File: config.mk
export PLATFORM = asap7
export DESIGN_NAME = sd_buf_dma
export DESIGN_NICKNAME = d
export VERILOG_FILES = /design/src/rtl/sd_buf_dma.sv
export SDC_FILE = /design/constraint.sdc
export NUM_CORES = 1
export LEC_CHECK = 0
export ABC_AREA = 1
export BUFFER_PORTS_ARGS = -buffer_cell BUFx4_ASAP7_75t_R
export CAP_MARGIN = 25
export CORE_MARGIN = 1.2
export CORE_UTILIZATION = 50
export CORNER = BC
export DETAILED_ROUTE_END_ITERATION = 8
export PLACE_DENSITY = 0.77
export SYNTH_ARGS = -nofsm -noshare
export SYNTH_HDL_FRONTEND = slang
export SYNTH_SLANG_ARGS = --single-unit
File: constraint.sdc
# times in ps, capacitances in fF
create_clock -name clkCPU -period 250 [get_ports clkCPU]
set_clock_uncertainty 10 [all_clocks]
set_input_delay 0 -clock clkCPU [delete_from_list [all_inputs] [get_ports clkCPU]]
set_output_delay 0 -clock clkCPU [all_outputs]
set_load 2 [all_outputs]
File: src/rtl/sd_buf_dma.sv
// sd_buf_dma: register-programmed DMA engine that copies 32-bit words between the
// SD DMA buffer's CPU-side port and system memory, with a completion interrupt.
module sd_buf_dma #(
    parameter int BUF_AW = 10,
    parameter int CNT_W  = 11
) (
    input  logic              clkCPU,
    input  logic              globlRst,
    input  logic [31:0]       addrBus,
    input  logic [31:0]       dataInBus,
    input  logic [3:0]        weBus,
    input  logic              en_reg,
    output logic [31:0]       dataOut_reg,
    output logic [BUF_AW-1:0] buf_addr,
    output logic [31:0]       buf_dout,
    input  logic [31:0]       buf_din,
    output logic [3:0]        buf_we,
    output logic              buf_en,
    output logic [31:0]       mem_addr,
    output logic [31:0]       mem_dout,
    input  logic [31:0]       mem_din,
    output logic              mem_req,
    output logic              mem_we,
    input  logic              mem_ack,
    output logic              dmaInt
);

    typedef enum logic [2:0] {
        IDLE,
        B_RD,
        B_LAT,
        M_WR,
        M_RD,
        B_WR,
        DONE_ST
    } state_t;

    localparam logic [CNT_W-1:0] MAX_CNT = CNT_W'(2 ** BUF_AW);

    // Programming registers
    logic              dir_q, dir_d;
    logic              irqen_q, irqen_d;
    logic [BUF_AW-1:0] bufbase_q, bufbase_d;
    logic              done_q, done_d;
    logic              aborted_q, aborted_d;
    logic [31:2]       memaddr_q, memaddr_d;
    logic [CNT_W-1:0]  count_q, count_d;

    // Transfer engine
    state_t            state_q, state_d;
    logic [BUF_AW-1:0] bptr_q, bptr_d;
    logic [31:2]       mptr_q, mptr_d;
    logic [CNT_W-1:0]  rem_q, rem_d;
    logic              abort_pend_q, abort_pend_d;

    // Registered outputs
    logic [31:0]       rdata_q, rdata_d;
    logic [BUF_AW-1:0] buf_addr_q, buf_addr_d;
    logic [31:0]       buf_dout_q, buf_dout_d;
    logic [3:0]        buf_we_q, buf_we_d;
    logic              buf_en_q, buf_en_d;
    logic [31:2]       mem_addr_q, mem_addr_d;
    logic [31:0]       mem_dout_q, mem_dout_d;
    logic              mem_req_q, mem_req_d;
    logic              mem_we_q, mem_we_d;
    logic              irq_q, irq_d;

    // Bus decode
    logic busy;
    logic wr;
    logic wr_ctrl, wr_stat, wr_maddr, wr_count;
    logic start, abort_req, abort_now;
    logic set_done, set_aborted, advance;

    assign busy      = (state_q != IDLE);
    assign wr        = en_reg && (weBus != 4'h0);
    assign wr_ctrl   = wr && (addrBus[3:2] == 2'd0);
    assign wr_stat   = wr && (addrBus[3:2] == 2'd1);
    assign wr_maddr  = wr && (addrBus[3:2] == 2'd2);
    assign wr_count  = wr && (addrBus[3:2] == 2'd3);
    assign start     = wr_ctrl && dataInBus[0] && !busy;
    assign abort_req = wr_ctrl && dataInBus[3] && busy;
    assign abort_now = abort_pend_q || abort_req;

    logic unused_addr_bits;
    assign unused_addr_bits = ^{addrBus[31:4], addrBus[1:0]};

    // NOTE: every _d gets its hold value first so no path through this block
    // leaves a variable unassigned, which would otherwise infer a latch.
    always_comb begin
        dir_d        = dir_q;
        irqen_d      = irqen_q;
        bufbase_d    = bufbase_q;
        done_d       = done_q;
        aborted_d    = aborted_q;
        memaddr_d    = memaddr_q;
        count_d      = count_q;
        state_d      = state_q;
        bptr_d       = bptr_q;
        mptr_d       = mptr_q;
        rem_d        = rem_q;
        abort_pend_d = abort_pend_q;
        rdata_d      = rdata_q;
        buf_addr_d   = buf_addr_q;
        buf_dout_d   = buf_dout_q;
        mem_addr_d   = mem_addr_q;
        mem_dout_d   = mem_dout_q;
        set_done     = 1'b0;
        set_aborted  = 1'b0;
        advance      = 1'b0;

        // IRQEN stays writable during a transfer; the transfer shape does not.
        if (wr_ctrl) begin
            irqen_d = dataInBus[2];
            if (!busy) begin
                dir_d     = dataInBus[1];
                bufbase_d = dataInBus[16 +: BUF_AW];
            end
        end
        if (wr_maddr && !busy) begin
            memaddr_d = dataInBus[31:2];
        end
        if (wr_count && !busy) begin
            count_d = dataInBus[CNT_W-1:0];
        end
        if (wr_stat) begin
            if (dataInBus[1]) done_d    = 1'b0;
            if (dataInBus[2]) aborted_d = 1'b0;
        end
        if (abort_req) begin
            abort_pend_d = 1'b1;
        end

        case (state_q)
            IDLE: begin
                abort_pend_d = 1'b0;
                if (start) begin
                    bptr_d    = dataInBus[16 +: BUF_AW];
                    mptr_d    = memaddr_q;
                    rem_d     = (count_q > MAX_CNT) ? MAX_CNT : count_q;
                    done_d    = 1'b0;
                    aborted_d = 1'b0;
                    if (count_q == '0) begin
                        state_d = DONE_ST;
                    end else if (dataInBus[1]) begin
                        state_d = M_RD;
                    end else begin
                        state_d = B_RD;
                    end
                end
            end
            B_RD: begin
                if (abort_now) begin
                    state_d     = IDLE;
                    set_aborted = 1'b1;
                end else begin
                    state_d = B_LAT;
                end
            end
            B_LAT: begin
                if (abort_now) begin
                    state_d     = IDLE;
                    set_aborted = 1'b1;
                end else begin
                    mem_dout_d = buf_din;
                    state_d    = M_WR;
                end
            end
            M_WR: begin
                // An abort never cuts a memory handshake short.
                if (mem_ack) begin
                    advance = 1'b1;
                    if (abort_now) begin
                        state_d     = IDLE;
                        set_aborted = 1'b1;
                    end else if (rem_q == CNT_W'(1)) begin
                        state_d = DONE_ST;
                    end else begin
                        state_d = B_RD;
                    end
                end
            end
            M_RD: begin
                if (mem_ack) begin
                    buf_dout_d = mem_din;
                    if (abort_now) begin
                        state_d     = IDLE;
                        set_aborted = 1'b1;
                    end else begin
                        state_d = B_WR;
                    end
                end
            end
            B_WR: begin
                advance = 1'b1;
                if (abort_now) begin
                    state_d     = IDLE;
                    set_aborted = 1'b1;
                end else if (rem_q == CNT_W'(1)) begin
                    state_d = DONE_ST;
                end else begin
                    state_d = M_RD;
                end
            end
            DONE_ST: begin
                set_done     = 1'b1;
                abort_pend_d = 1'b0;
                state_d      = IDLE;
            end
            default: begin
                state_d = IDLE;
            end
        endcase

        if (advance) begin
            bptr_d = bptr_q + BUF_AW'(1);
            mptr_d = mptr_q + 30'd1;
            rem_d  = rem_q - CNT_W'(1);
        end

        // Hardware sets are applied after software clears so a set wins.
        if (set_done)    done_d    = 1'b1;
        if (set_aborted) aborted_d = 1'b1;

        // Outputs are decoded from the next state so they line up with state_q.
        buf_en_d  = (state_d == B_RD) || (state_d == B_WR);
        buf_we_d  = (state_d == B_WR) ? 4'hF : 4'h0;
        mem_req_d = (state_d == M_WR) || (state_d == M_RD);
        mem_we_d  = (state_d == M_WR);
        if (buf_en_d) begin
            buf_addr_d = bptr_d;
        end
        if (mem_req_d) begin
            mem_addr_d = mptr_d;
        end
        irq_d = irqen_q && (done_q || aborted_q);

        if (en_reg) begin
            rdata_d = '0;
            case (addrBus[3:2])
                2'd0: begin
                    rdata_d[16 +: BUF_AW] = bufbase_q;
                    rdata_d[2]            = irqen_q;
                    rdata_d[1]            = dir_q;
                end
                2'd1:    rdata_d[2:0] = {aborted_q, done_q, busy};
                2'd2:    rdata_d      = {memaddr_q, 2'b00};
                default: rdata_d[CNT_W-1:0] = count_q;
            endcase
        end
    end

    // NOTE: state is updated only with non-blocking assignments so every flop
    // samples the values of the previous cycle regardless of statement order.
    always_ff @(posedge clkCPU) begin
        if (globlRst) begin
            dir_q        <= 1'b0;
            irqen_q      <= 1'b0;
            bufbase_q    <= '0;
            done_q       <= 1'b0;
            aborted_q    <= 1'b0;
            memaddr_q    <= '0;
            count_q      <= '0;
            state_q      <= IDLE;
            bptr_q       <= '0;
            mptr_q       <= '0;
            rem_q        <= '0;
            abort_pend_q <= 1'b0;
            rdata_q      <= '0;
            buf_addr_q   <= '0;
            buf_dout_q   <= '0;
            buf_we_q     <= 4'h0;
            buf_en_q     <= 1'b0;
            mem_addr_q   <= '0;
            mem_dout_q   <= '0;
            mem_req_q    <= 1'b0;
            mem_we_q     <= 1'b0;
            irq_q        <= 1'b0;
        end else begin
            dir_q        <= dir_d;
            irqen_q      <= irqen_d;
            bufbase_q    <= bufbase_d;
            done_q       <= done_d;
            aborted_q    <= aborted_d;
            memaddr_q    <= memaddr_d;
            count_q      <= count_d;
            state_q      <= state_d;
            bptr_q       <= bptr_d;
            mptr_q       <= mptr_d;
            rem_q        <= rem_d;
            abort_pend_q <= abort_pend_d;
            rdata_q      <= rdata_d;
            buf_addr_q   <= buf_addr_d;
            buf_dout_q   <= buf_dout_d;
            buf_we_q     <= buf_we_d;
            buf_en_q     <= buf_en_d;
            mem_addr_q   <= mem_addr_d;
            mem_dout_q   <= mem_dout_d;
            mem_req_q    <= mem_req_d;
            mem_we_q     <= mem_we_d;
            irq_q        <= irq_d;
        end
    end

    assign dataOut_reg = rdata_q;
    assign buf_addr    = buf_addr_q;
    assign buf_dout    = buf_dout_q;
    assign buf_we      = buf_we_q;
    assign buf_en      = buf_en_q;
    assign mem_addr    = {mem_addr_q, 2'b00};
    assign mem_dout    = mem_dout_q;
    assign mem_req     = mem_req_q;
    assign mem_we      = mem_we_q;
    assign dmaInt      = irq_q;

endmodule

After elaboration in Yosys (flattened, before gate mapping)
Cells that the tools add are included.
- multiplexer cells: 46
- $lt $le $gt $ge: 1
- $add $sub $neg: 3
- reduce and logical (&&, ||, !) cells: 33
- bitwise gates (word level): 2
- equality and inequality tests: 14
- operators with widths (operator ; number):
    30-bit 2-to-1 mux ; 3
    11-bit 2-to-1 mux ; 4
    30-bit by 1-bit adder with 30-bit output, second input constant ; 1
    10-bit 2-to-1 mux ; 3
    3-bit 2-to-1 mux ; 9
    10-bit case mux with 2 select lines ; 1
    3-bit case mux with 6 select lines ; 1
    8-bit case mux with 2 select lines ; 1
    3-bit equality test, second input constant ; 5
    1-bit 2-to-1 mux ; 14
    1-bit logical AND ; 12
    11-bit by 1-bit equality test with 1-bit output, second input constant ; 1
    11-bit > comparator, second input constant ; 1
    11-bit logical NOT ; 1
    11-bit by 1-bit subtractor with 11-bit output, second input constant ; 1
    10-bit by 1-bit adder with 10-bit output, second input constant ; 1
    3-bit by 2-bit equality test with 1-bit output, second input constant ; 3
    2-bit AND reduction ; 4
    3-bit by 1-bit equality test with 1-bit output, second input constant ; 2
    2-bit 2-to-1 mux ; 3
    6-bit 2-to-1 mux ; 1
    1-bit case mux with 2 select lines ; 3
    2-bit case mux with 3 select lines ; 1
    2-bit OR reduction ; 3
    other kinds (13) ; 20
- logic and storage cells: 121
- register bits after elaboration: 254
- input bits: 136
- output and inout port bits: 146

Longest topological paths before layout
Gate-level depths: netlist of the first run.
- word-level depth: 11
- gate-level depth with buffers: 13
- mapped depth without buffers: 12

Worst setup path before layout of the first run
No wires, ideal clock.
- kind: reg-to-reg
- from: register state_q[0]
- to: register mem_addr_q[27] (netlist name)
- clock period less this slack: 273.9 ps
- setup time: 11.6 ps
- arrival: 252.3 ps
- cell stages (with the launch flop): 13
- buffers on the path: 3
- slack: -23.9 ps
- data required time: 228.4 ps
- path through: DFFHQNx1 INVx1 AND3x1 NAND2x1 NAND2x1 BUFx3 NOR2x1 BUFx2 BUFx3 AOI22x1 OAI21x1 NAND2x1 AOI21x1
- word-level cells in the longest chain between the ends: 8
- elaborated cells between the ends (all ways): 27
- those cells by class: 7 x eq/ne; 13 x mux; 7 x reduce/logical
- RTL lines (item ; RTL line ; RTL):
    start, declared ; 50 ; state_t state_q, state_d;
    start signal, assigned ; 287 ; state_q <= state_d;
    3-bit nonzero test ; 75 ; assign busy = (state_q != IDLE);
    1-bit logical AND ; 82 ; assign abort_req = wr_ctrl && dataInBus[3] && busy;
    1-bit logical OR ; 83 ; assign abort_now = abort_pend_q || abort_req;
    3-bit 2-to-1 mux (on tied branches) ; 186, 173 ;
    3-bit 2-to-1 mux (on tied branches) ; 184, 171 ;
    3-bit case mux with 6 select lines ; 134 ; case (state_q)
    3-bit by 2-bit equality test with 1-bit output / 3-bit equality test (equally long branches) ; 228 ; mem_req_d = (state_d == M_WR) || (state_d == M_RD);
    1-bit logical OR ; 228 ;
    end signal, assigned ; 297 ; mem_addr_q <= mem_addr_d;
    end, declared ; 62 ; logic [31:2] mem_addr_q, mem_addr_d;
Several ways; a longest one is shown, not always the timed one.
A chain may end at the register's enable or synchronous reset.

Worst setup path after layout of the first run
- from: register state_q[0]
- to: register mem_addr_q[17] (netlist name)
Same word-level chain as after synthesis.

==> results of run 1 <==
==> layer usage <==
layer / vias to the layer above / global-route usage [%] / share of wire [%]
M1: 6569 / - / -
M2: 9101 / 26.55 / 33
M3: 1374 / 26.42 / 50
M4: 190 / 4.766 / 13
M5: 0 / 3.129 / 3.5
M6: 0 / 0 / 0
M7: - / 0 / 0
==> stage by stage <==
| stage | area (um^2) | setup TNS, ps |
|---|---|---|
| floorplan | 179.7 | -511.1 |
| global route | 271.0 | -866.6 |
| CTS | 251.4 | -335.0 |
| detailed placement | 212.3 | -517.9 |
| global placement | 212.3 | -305.3 |
| finish | 271.0 | -469.7 |
==> final timing paths <==
check                      from        endpoint  slack [ps]  cells after the start
setup reg to reg     state_q[0]  mem_addr_q[17]         -16                     15
hold reg to reg     buf_addr[0]     buf_addr[0]          27                      1
hold / removal    dataInBus[17]   memaddr_q[17]           4                      7
setup / recovery     state_q[0]  mem_addr_q[17]         -16                     15
==> worst max-delay path, delay by kind of cell (launching register included) <==
| family | cells | cell delay, ps |
|---|---|---|
| DFF | 1 | 47 |
| and+or+nand+nor | 7 | 90 |
| buffers and inverters | 5 | 68 |
| AOI/OAI and AO/OA | 3 | 30 |
==> cell type report <==
cell class | count | area [um^2] | area share [%]
multi-input combinational | 833 | 89.33 | 32.97
inverter | 260 | 11.53 | 4.256
sequential | 251 | 73.21 | 27.02
clock buffer | 52 | 6.955 | 2.567
tap | 138 | 4.024 | 1.485
tie | 2 | 0.08748 | 0.03228
clock inverter | 1 | 0.1166 | 0.04305
timing repair buffer | 1008 | 85.72 | 31.63
==> kinds of logic (layout without fill, tap and decap cells) <==
family                 after synthesis  after routing  share of synthesized area (%)
AND/OR/NAND/NOR                    306            306                          15.73
flip-flops                         251            251                          40.83
other                                1              2                        0.02440
XOR/XNOR                            23             23                          2.058
AO/OA/AOI/OAI                      504            504                          30.92
buffers and inverters              356           1321                          10.44
==> repair_timing <==
| action | CTS | global route |
|---|---|---|
| hold buffers | 387 | 234 |
| hold endpoints to repair | 246 | 67 |
| setup buffers | 16 | 10 |
| gates cloned | 8 | 0 |
| pin swaps | 29 | 17 |
| endpoints found under the setup margin | 36 | 66 |
| gates resized for setup | 43 | 33 |
==> power groups by stage <==
stage	clock network, mW	logic (mW)	registers [mW]
after detailed placement	0	0.692	1.73
after CTS	1.23	0.884	1.69
after global routing	1.28	1.04	1.69
final	1.23	1.00	1.69
after global placement	0	0.689	1.73
after floorplan	0	0.474	1.73
==> Yosys cell counts (all sizes together) <==
cell type	number
AND2	51
AO22	25
AO21	54
AOI22	14
XNOR2	7
NAND2	128
AOI221	3
AO32	5
DFFHQN	251
NOR3	6
OR5	1
AO221	6
OA211	58
AOI21	53
OA21	221
TIELO	1
OA22	7
OR3	2
OR4	3
OAI22	1
AND4	2
NAND3	9
NOR2	73
OAI21	57
AND3	30
INV	260
XOR2	16
OR2	1
BUF	96
==> flow_summary.ini, run 1 <==
[placement]
buffer_ports.inserted = 249
pre_cts_slack_ps = -19.17
globalplace.congestion = 0.5494
dpl.cell_count = 1840
post-dp-hpwl_um = 3021

[routing]
ant_nets = 0
routed-wl-m4_um = 744
drt-initial-drc-count = 243
route.final.wire_length_um = 5562
drt_pre_antenna_iters = 4
dr_wl_m3_um = 2787
vias_per_cell = 6.772
avgRoutedWirePerCell_um = 2.185
wirelength_m2_um = 1833
dr_total_vias = 17234
drc = 0

[synthesis]
synth_area_per_cell_um2 = 0.1244
yosysWarningCount = 1
synth_cell_types = 34
yosysSeqAreaShare_pct = 40.83
post-synth-top-area-cell = DFFHQNx1_ASAP7_75t_R
synth_area_leaders = DFFHQNx1_ASAP7_75t_R (41%), OA21x2_ASAP7_75t_R (13%), INVx1_ASAP7_75t_R (6.3%)
yosys.area.top_type_share_pct = 40.83
ff_latch_count_synth = 251
postSynthCellCount = 1441
netlist_area_um2 = 179.3

[sta]
max-slew-margin-rel_pct = 60.25
final.min_clock_period_ps = 265.9
finalSetupViolCount = 41
timing.fmax_ghz = 3.761
timing.hold.ws_ps = 4.441
fin_crit_sh_pct = 106.3
slew_viol_final = 0
final-hold-violation-count = 0
timing.final.ws_setup_ps = -15.87
grt_setup_unrepaired = true
tightestPinTransition_ps = 127.2

[setup_path]
cp_max_fo = 6
cp.required_ps = 301
worst_ep_arrival_time_ps = 316
critical_path.cell_chain = BUFx6f, INVx3, AND3x4, NAND2x2, NAND2x1, INVx1, AOI21x1, NAND2x1, NAND2x1, NAND2x1, AOI21x1, BUFx6f, BUFx6f, NAND2x1, AOI21x1
crit_path_start_kind = flip-flop
cp_slowest_cell = DFFHQNx2_ASAP7_75t_R
cpMostUsedCell = NAND2x1_ASAP7_75t_R
setup.worst_path.class = reg -> reg
largest_stage_delay_on_the_critical_path_ps = 47
worst_setup_path_end_kind = flip-flop

[die]
die_h_um = 21.34
placement_rows = 69
design.die.area_um2 = 455.2
ios = 282
design.core.area_um2 = 351.1
floorplan.initialDensity_pct = 51.06
fp.dieW_um = 21.34

[cts]
tritoncts = done
clock_tree.buffer_depth = 3
clkLatencyLatePin_ps = 77
htreeDepth = 1
worst_setup_hold_path_clk_slew_ps = 13
cts-root-buf = BUFx4_ASAP7_75t_R
total_cts_buffers = 30
cts_sinks = 251

[power]
leakage_nw = 191.4
power_switching_share_pct = 26.82
sw_pwr_mw = 1.052
total_power_mw = 3.924
vdd.ir_drop.worst_mv = 5.475
sequential_share_of_power_pct = 43.0
pwr_density_cell_nw_per_um2 = 14480
power_frac_clock_pct = 31.4
comb_power_share_pct = 25.6
power_report.internal_total_mw = 2.871

[min_path]
hold_class = in -> reg

[global_routing]
track_usage_pct = 12.54
first_global_vias = 15018
maximum_number_of_pins_on_one_net_before_global_route_repair = 55
global_route_wire_length_before_repair_um = 7543
grt_overflow = 0

[layout]
count_of_non_filler_cells_in_the_finished_layout = 2545
diodes = 0
drive_above_1_share_pct = 60.74
layout.cells.most_common = BUFx2_ASAP7_75t_R
syn2layout_area_growth_pct = 51.15
postLayoutCoreUtil_pct = 77.18
fillCellCount = 1390
layout_common_cells = BUFx2_ASAP7_75t_R (637), INVx1_ASAP7_75t_R (253), BUFx4_ASAP7_75t_R (253)
num-nets-final = 2522

[run]
maxCapViolCount = 0

[run_status]
failed_checks = setup timing
outcome = finished, violations left
Power figures use the tool's default switching activity.
==> inputs of run 2 (changes only) <==
--- a/config.mk
+++ b/config.mk
@@ -12,7 +12,8 @@
 export CORE_UTILIZATION = 50
 export CORNER = BC
 export DETAILED_ROUTE_END_ITERATION = 8
-export PLACE_DENSITY = 0.77
+export HOLD_SLACK_MARGIN = 3.0
+export PLACE_DENSITY = 0.75
 export SYNTH_ARGS = -nofsm -noshare
 export SYNTH_HDL_FRONTEND = slang
 export SYNTH_SLANG_ARGS = --single-unit
==> constraint.sdc (replaced) <==
# times in ps, capacitances in fF
create_clock -name clkCPU -period 300 [get_ports clkCPU]
set_clock_uncertainty 10 [all_clocks]
set_input_delay 0 -clock clkCPU [delete_from_list [all_inputs] [get_ports clkCPU]]
set_output_delay 0 -clock clkCPU [all_outputs]
set_load 2 [all_outputs]
==> flow_summary.ini, run 2 (same netlist as run 1, synthesis figures left out) <==
[run_status]
outcome = completed

[cts]
clock_tree.buffer_depth = 3
cts_sinks = 251
clkLatencyLatePin_ps = 78
worst_setup_hold_path_clk_slew_ps = 13
total_cts_buffers = 29
tritoncts = done
htreeDepth = 1
cts-root-buf = BUFx4_ASAP7_75t_R

[sta]
fin_crit_sh_pct = 96.80
finalSetupViolCount = 0
final-hold-violation-count = 0
tightestPinTransition_ps = 153.4
max-slew-margin-rel_pct = 52.05
timing.fmax_ghz = 3.444
slew_viol_final = 0
final.min_clock_period_ps = 290.4
post_route_setup_tns_ps = 0
timing.final.ws_setup_ps = 9.611

[run]
maxCapViolCount = 0

[placement]
pre_cts_slack_ps = 11.14
post-dp-hpwl_um = 3139
dpl-instance-area_um2 = 205.2
buffer_ports.inserted = 249
globalplace.congestion = 0.5940

[min_path]
hp-start = buf_din[3]
worstHoldEndpoint = mem_dout[3]
hold_crit_depth = 8
hold_class = in -> reg

[layout]
num-nets-final = 2476
layout_common_cells = BUFx2_ASAP7_75t_R (685), INVx1_ASAP7_75t_R (256), BUFx4_ASAP7_75t_R (253)
syn2layout_area_growth_pct = 45.65
layout.cells.most_common = BUFx2_ASAP7_75t_R
fillCellCount = 1479
multi_input_area_um2 = 87.38
diodes = 0
final-seq-area_um2 = 73.19
drive_above_1_share_pct = 58.50
finalInstanceArea_um2 = 261.1

[setup_path]
critical_path.cell_chain = AND2x2, AOI21x1, INVx1, OAI21x1, NOR2x2, INVx2, NAND2x1, NOR2x2, NAND2x1, NAND2x1, BUFx4f, OAI21x1, AOI21x1
timing.rr.end = mem_addr_q[7]
setup.worst_path.class = reg -> reg
largest_stage_delay_on_the_critical_path_ps = 47
r2r_slack_ps = 10
cpMostUsedCell = NAND2x1_ASAP7_75t_R
worst_ep_arrival_time_ps = 342
reg2reg_from = state_q[0]
cp_slowest_cell = DFFHQNx1_ASAP7_75t_R
worst_setup_path_end_kind = flip-flop
crit_path_start_kind = flip-flop
cp.required_ps = 351
timing.reg2reg.worst_path_depth = 13
cp_max_fo = 18

[global_routing]
track_usage_pct = 12.12
global_route_wire_length_before_repair_um = 7191
grt_overflow = 0
first_global_vias = 14072
maximum_number_of_pins_on_one_net_before_global_route_repair = 58

[die]
design.die.area_um2 = 455.2
die_h_um = 21.34
ios = 282
design.core.area_um2 = 351.1
fp.dieW_um = 21.34
floorplan.initialDensity_pct = 51.06
placement_rows = 69

[routing]
dr_total_vias = 17092
drc = 0
ant_nets = 0
drt_pre_antenna_iters = 4
wirelength_m2_um = 1782
dr_wl_m3_um = 3062
route.final.wire_length_um = 5804
avgRoutedWirePerCell_um = 2.331
drt-initial-drc-count = 313
vias_per_cell = 6.864
routed-wl-m4_um = 563

[power]
leakage_nw = 175.1
vdd.ir_drop.worst_mv = 4.183
pwr_density_cell_nw_per_um2 = 12160
run 2: cell types whose count changed in the layout (fill, tap and decap cells not counted), moves of 3 or more:
cell | previous run | this run
INVx1_ASAP7_75t_R | 253 | 256
AND2x4_ASAP7_75t_R | 3 | 0
NAND2x1_ASAP7_75t_R | 108 | 126
BUFx2_ASAP7_75t_R | 637 | 685
NOR2x2_ASAP7_75t_R | 7 | 3
NAND2x2_ASAP7_75t_R | 20 | 2
BUFx6f_ASAP7_75t_R | 29 | 8
AND3x4_ASAP7_75t_R | 3 | 0
BUFx3_ASAP7_75t_R | 100 | 25
AND2x2_ASAP7_75t_R | 48 | 51
BUFx12f_ASAP7_75t_R | 7 | 0
NOR2x1_ASAP7_75t_R | 66 | 70
AND3x1_ASAP7_75t_R | 27 | 30
run 2: worst max-delay path by stage:
stage / startpoint / end / slack [ps] / depth (start not counted)
3_5_place_dp: state_q[0] / mem_addr_q[7] / 11 / 12
5_1_grt: state_q[0] / mem_addr_q[26] / -2 / 13
4_1_cts: state_q[0] / mem_addr_q[7] / 11 / 13
3_3_place_gp: state_q[0] / mem_addr_q[6] / 17 / 12
2_1_floorplan: state_q[0] / mem_addr_q[27] / 26 / 12
6_report: state_q[0] / mem_addr_q[7] / 10 / 13
run 2: worst max-delay path: cells and delay by family, from the launching register on:
kind,cells,cell delay [ps]
AND/OR/NAND/NOR,6,93
AO/OA/AOI/OAI,4,65
buffers and inverters,3,48
flip-flops,1,47
run 2: metrics by stage:
step	instances	hold WS, ps	util [%]	total power [mW]
final	2490	6.018	74.37	3.176
after global routing	2490	2.973	74.37	3.233
after CTS	2178	-58.70	67.86	3.036
after detailed placement	1770	12.58	58.46	1.993
after global placement	1770	12.46	58.46	1.991
after floorplan	1442	-4.429	-	1.834
run 2: what timing repair did:
item,CTS,global route
endpoints found under the hold margin,219,144
setup buffers,0,0
hold buffers,365,312
gates resized for setup,0,4
endpoints found under the setup margin,0,22
run 2: final cells by class:
class                           count  share of cell area [%]
Sequential cell                   251                   28.03
Clock buffer                       42                   2.429
Clock inverter                      1                 0.02792
Multi-Input combinational cell    833                   33.46
Timing Repair Buffer              963                   30.09
Tap cell                          138                   1.541
Inverter                          260                   4.383
Tie cell                            2                 0.03350
run 2: metal layers:
| layer | share of wire, % | global-route usage, % | up-vias |
|---|---|---|---|
| M1 | - | - | 6469 |
| M4 | 9.7 | 2.519 | 350 |
| M3 | 53 | 26.15 | 1300 |
| M2 | 31 | 26.47 | 8973 |
| M6 | 0 | 0 | 0 |
| M7 | 0 | 0 | - |
| M5 | 6.8 | 3.508 | 0 |
run 2: power breakdown:
part | switching, mW | internal [mW]
sequential | 0.0439 | 1.37
combinational | 0.349 | 0.420
clock | 0.467 | 0.529
total | 0.860 | 2.32
==> inputs of run 3 (changes only) <==
--- a/config.mk
+++ b/config.mk
@@ -5,7 +5,6 @@
 export SDC_FILE = /design/constraint.sdc
 export NUM_CORES = 1
 export LEC_CHECK = 0
-export ABC_AREA = 1
 export BUFFER_PORTS_ARGS = -buffer_cell BUFx4_ASAP7_75t_R
 export CAP_MARGIN = 25
 export CORE_MARGIN = 1.2
==> flow_summary.ini, run 3 <==
[routing]
avgRoutedWirePerCell_um = 2.428
drt_pre_antenna_iters = 4
ant_nets = 0
wirelength_m2_um = 1720
dr_total_vias = 16460
vias_per_cell = 7.257
drt-initial-drc-count = 359
drc = 0
dr_wl_m3_um = 2987
routed-wl-m4_um = 556
route.final.wire_length_um = 5507

[synthesis]
main_flop_type_after_synthesis = DFFHQNx1_ASAP7_75t_R
yosysWarningCount = 1
post-synth-top-area-cell = DFFHQNx1_ASAP7_75t_R
asyncSetResetFlopFracSynth_pct = 0
post_synthesis_adder_cell_area_fraction_pct = 0
synth_area_leaders = DFFHQNx1_ASAP7_75t_R (43%), OA211x2_ASAP7_75t_R (11%), NAND2x1_ASAP7_75t_R (5.6%)
synth_area_per_cell_um2 = 0.1288
postSynthCellCount = 1307
synth-compound-area-share_pct = 26.49
ff_latch_count_synth = 251
post_synth_and_or_nand_nor_area_fraction_pct = 20.31
post-synth-top-count-cell = DFFHQNx1_ASAP7_75t_R
yosys.area.top_type_share_pct = 43.49
xor_xnor_share_of_the_synthesized_area_pct = 0.09530
netlist_area_um2 = 168.3
ys_top_cells_by_count = DFFHQNx1_ASAP7_75t_R (251), INVx1_ASAP7_75t_R (184), OA211x2_ASAP7_75t_R (156), NAND2x1_ASAP7_75t_R (107), BUFx2_ASAP7_75t_R (102)
synth_cell_types = 37
combinational_family_with_the_most_area_after_synthesis = compound AO/OA/AOI/OAI gates
yosysSeqAreaShare_pct = 43.49

[layout]
layout.cells.most_common = BUFx2_ASAP7_75t_R
layout_common_cells = BUFx2_ASAP7_75t_R (609), BUFx4_ASAP7_75t_R (252), DFFHQNx1_ASAP7_75t_R (249)
syn2layout_area_growth_pct = 44.98
num-nets-final = 2257
diodes = 0
drive_above_1_share_pct = 56.94

[cts]
cts_sinks = 251
tritoncts = done
total_cts_buffers = 29
clock_tree.buffer_depth = 3
clkLatencyLatePin_ps = 77
htreeDepth = 1
worst_setup_hold_path_clk_slew_ps = 12
cts-root-buf = BUFx4_ASAP7_75t_R
postCtsSetupBuffers = 0

[run_status]
outcome = completed

[placement]
post-dp-hpwl_um = 2826
pre_cts_slack_ps = 11.33
globalplace.congestion = 0.5716
buffer_ports.inserted = 249

[sta]
finalSetupViolCount = 0
final-hold-violation-count = 0
max-slew-margin-rel_pct = 47.73
timing.fmax_ghz = 3.437
final.min_clock_period_ps = 291.0
fin_crit_sh_pct = 96.99
grt_setup_unrepaired = false
slew_viol_final = 0
post_route_setup_tns_ps = 0
timing.final.ws_setup_ps = 9.031
tightestPinTransition_ps = 167.3

[setup_path]
worst_setup_path_end_kind = flip-flop
largest_stage_delay_on_the_critical_path_ps = 52
critical_path.cell_chain = NAND3x1, AND5x2, NOR2x2, AO221x2, OR3x1, BUFx6f, AO21x1, AOI21x1
cp.required_ps = 348
critical_path.top_delay_family = simple AND/OR/NAND/NOR gates
worst_ep_arrival_time_ps = 339
setup.worst_path.class = reg -> reg
cp.buffers_inverters = 1
reg2reg_from = state_q[1]
timing.rr.end = mem_addr_q[22]
timing.reg2reg.worst_path_depth = 8
r2r_slack_ps = 9
cp_slowest_cell = DFFHQNx2_ASAP7_75t_R
crit_path_start_kind = flip-flop
cp_max_fo = 30

[die]
design.core.area_um2 = 330.2
fp.dieW_um = 20.75
ios = 282
design.die.area_um2 = 430.4
placement_rows = 67
die_h_um = 20.75
floorplan.initialDensity_pct = 50.97

[min_path]
worstHoldEndpoint = state_q[2]
hold_crit_depth = 7
hold_class = in -> reg
hp-start = mem_ack

[power]
power_switching_share_pct = 26.83
vdd.ir_drop.worst_mv = 4.180
leakage_nw = 162.8
pwr_density_cell_nw_per_um2 = 13230
power_frac_clock_pct = 30.5
power_report.internal_total_mw = 2.361
sw_pwr_mw = 0.8657
sequential_share_of_power_pct = 45.0
comb_power_share_pct = 24.5
total_power_mw = 3.227

[global_routing]
first_global_vias = 13442
grt_overflow = 0
track_usage_pct = 11.83
global_route_wire_length_before_repair_um = 6769
maximum_number_of_pins_on_one_net_before_global_route_repair = 66

[run]
maxCapViolCount = 0
==> run 3: power groups by stage <==
stage | clock (mW) | sequential, mW | combinational (mW)
after floorplan | 0 | 1.48 | 0.397
after global placement | 0 | 1.49 | 0.567
after detailed placement | 0 | 1.49 | 0.570
after CTS | 0.972 | 1.45 | 0.670
after global routing | 1.02 | 1.45 | 0.811
final | 0.986 | 1.45 | 0.789
==> run 3: cells by family (layout without fill, tap and decap cells) <==
logic type	after synthesis	count (layout)
buf+inv	294	1120
simple gates	368	368
xor+xnor	1	1
flops	251	251
compound gates	392	392
other cells	1	2
==> run 3: timing repair <==
action,4_1_cts,5_1_grt
hold endpoints to repair,234,80
setup endpoints to repair,0,10
resized for setup,0,3
hold buffers,335,265
==> run 3: layer usage <==
metal | part of all wire [%] | up-vias | track usage (%)
M1 | - | 6130 | -
M5 | 4.4 | 0 | 2.669
M7 | 0 | - | 0
M6 | 0 | 0 | 0
M3 | 54 | 1332 | 25.32
M2 | 31 | 8736 | 26.70
M4 | 10 | 262 | 2.485
==> run 3: worst reg2reg max path: cells and delay by family (launching register included) <==
family	cells	stage delay [ps]
compound gates	3	76
buf+inv	1	22
flops	1	52
simple gates	4	112
==> run 3: final cells by class <==
| class | instances | area (um^2) |
|---|---|---|
| Clock buffer | 43 | 6.328 |
| Clock inverter | 1 | 0.07290 |
| Fill cell | 1339 | 86.21 |
| Inverter | 186 | 8.194 |
| Multi-Input combinational cell | 761 | 78.95 |
| Sequential cell | 251 | 73.22 |
| Tap cell | 134 | 3.907 |
| Tie cell | 2 | 0.08748 |
| Timing Repair Buffer | 890 | 73.21 |
==> run 3: how the worst max path moves through the flow <==
stage          startpoint              to  slack (ps)  cells after the start
3_5_place_dp   state_q[2]   mem_addr_q[8]          11                      8
2_1_floorplan  state_q[1]  mem_addr_q[28]           9                      9
5_1_grt        state_q[0]  mem_addr_q[23]         0.4                      9
4_1_cts        state_q[1]  mem_addr_q[19]          11                      8
6_report       state_q[1]  mem_addr_q[22]           9                      8
3_3_place_gp   state_q[2]   mem_addr_q[5]          14                      8
==> run 3: through the flow <==
| stage | cells | util [%] | instance area, um^2 | hold slack (ps) |
|---|---|---|---|---|
| after floorplan | 1308 | - | 168.3 | -1.678 |
| after global placement | 1624 | 58.69 | 193.8 | 17.61 |
| after detailed placement | 1624 | 58.69 | 193.8 | 17.93 |
| after CTS | 2003 | 68.03 | 224.6 | -48.96 |
| after global routing | 2268 | 73.89 | 244.0 | 3.221 |
| final | 2268 | 73.89 | 244.0 | 6.621 |
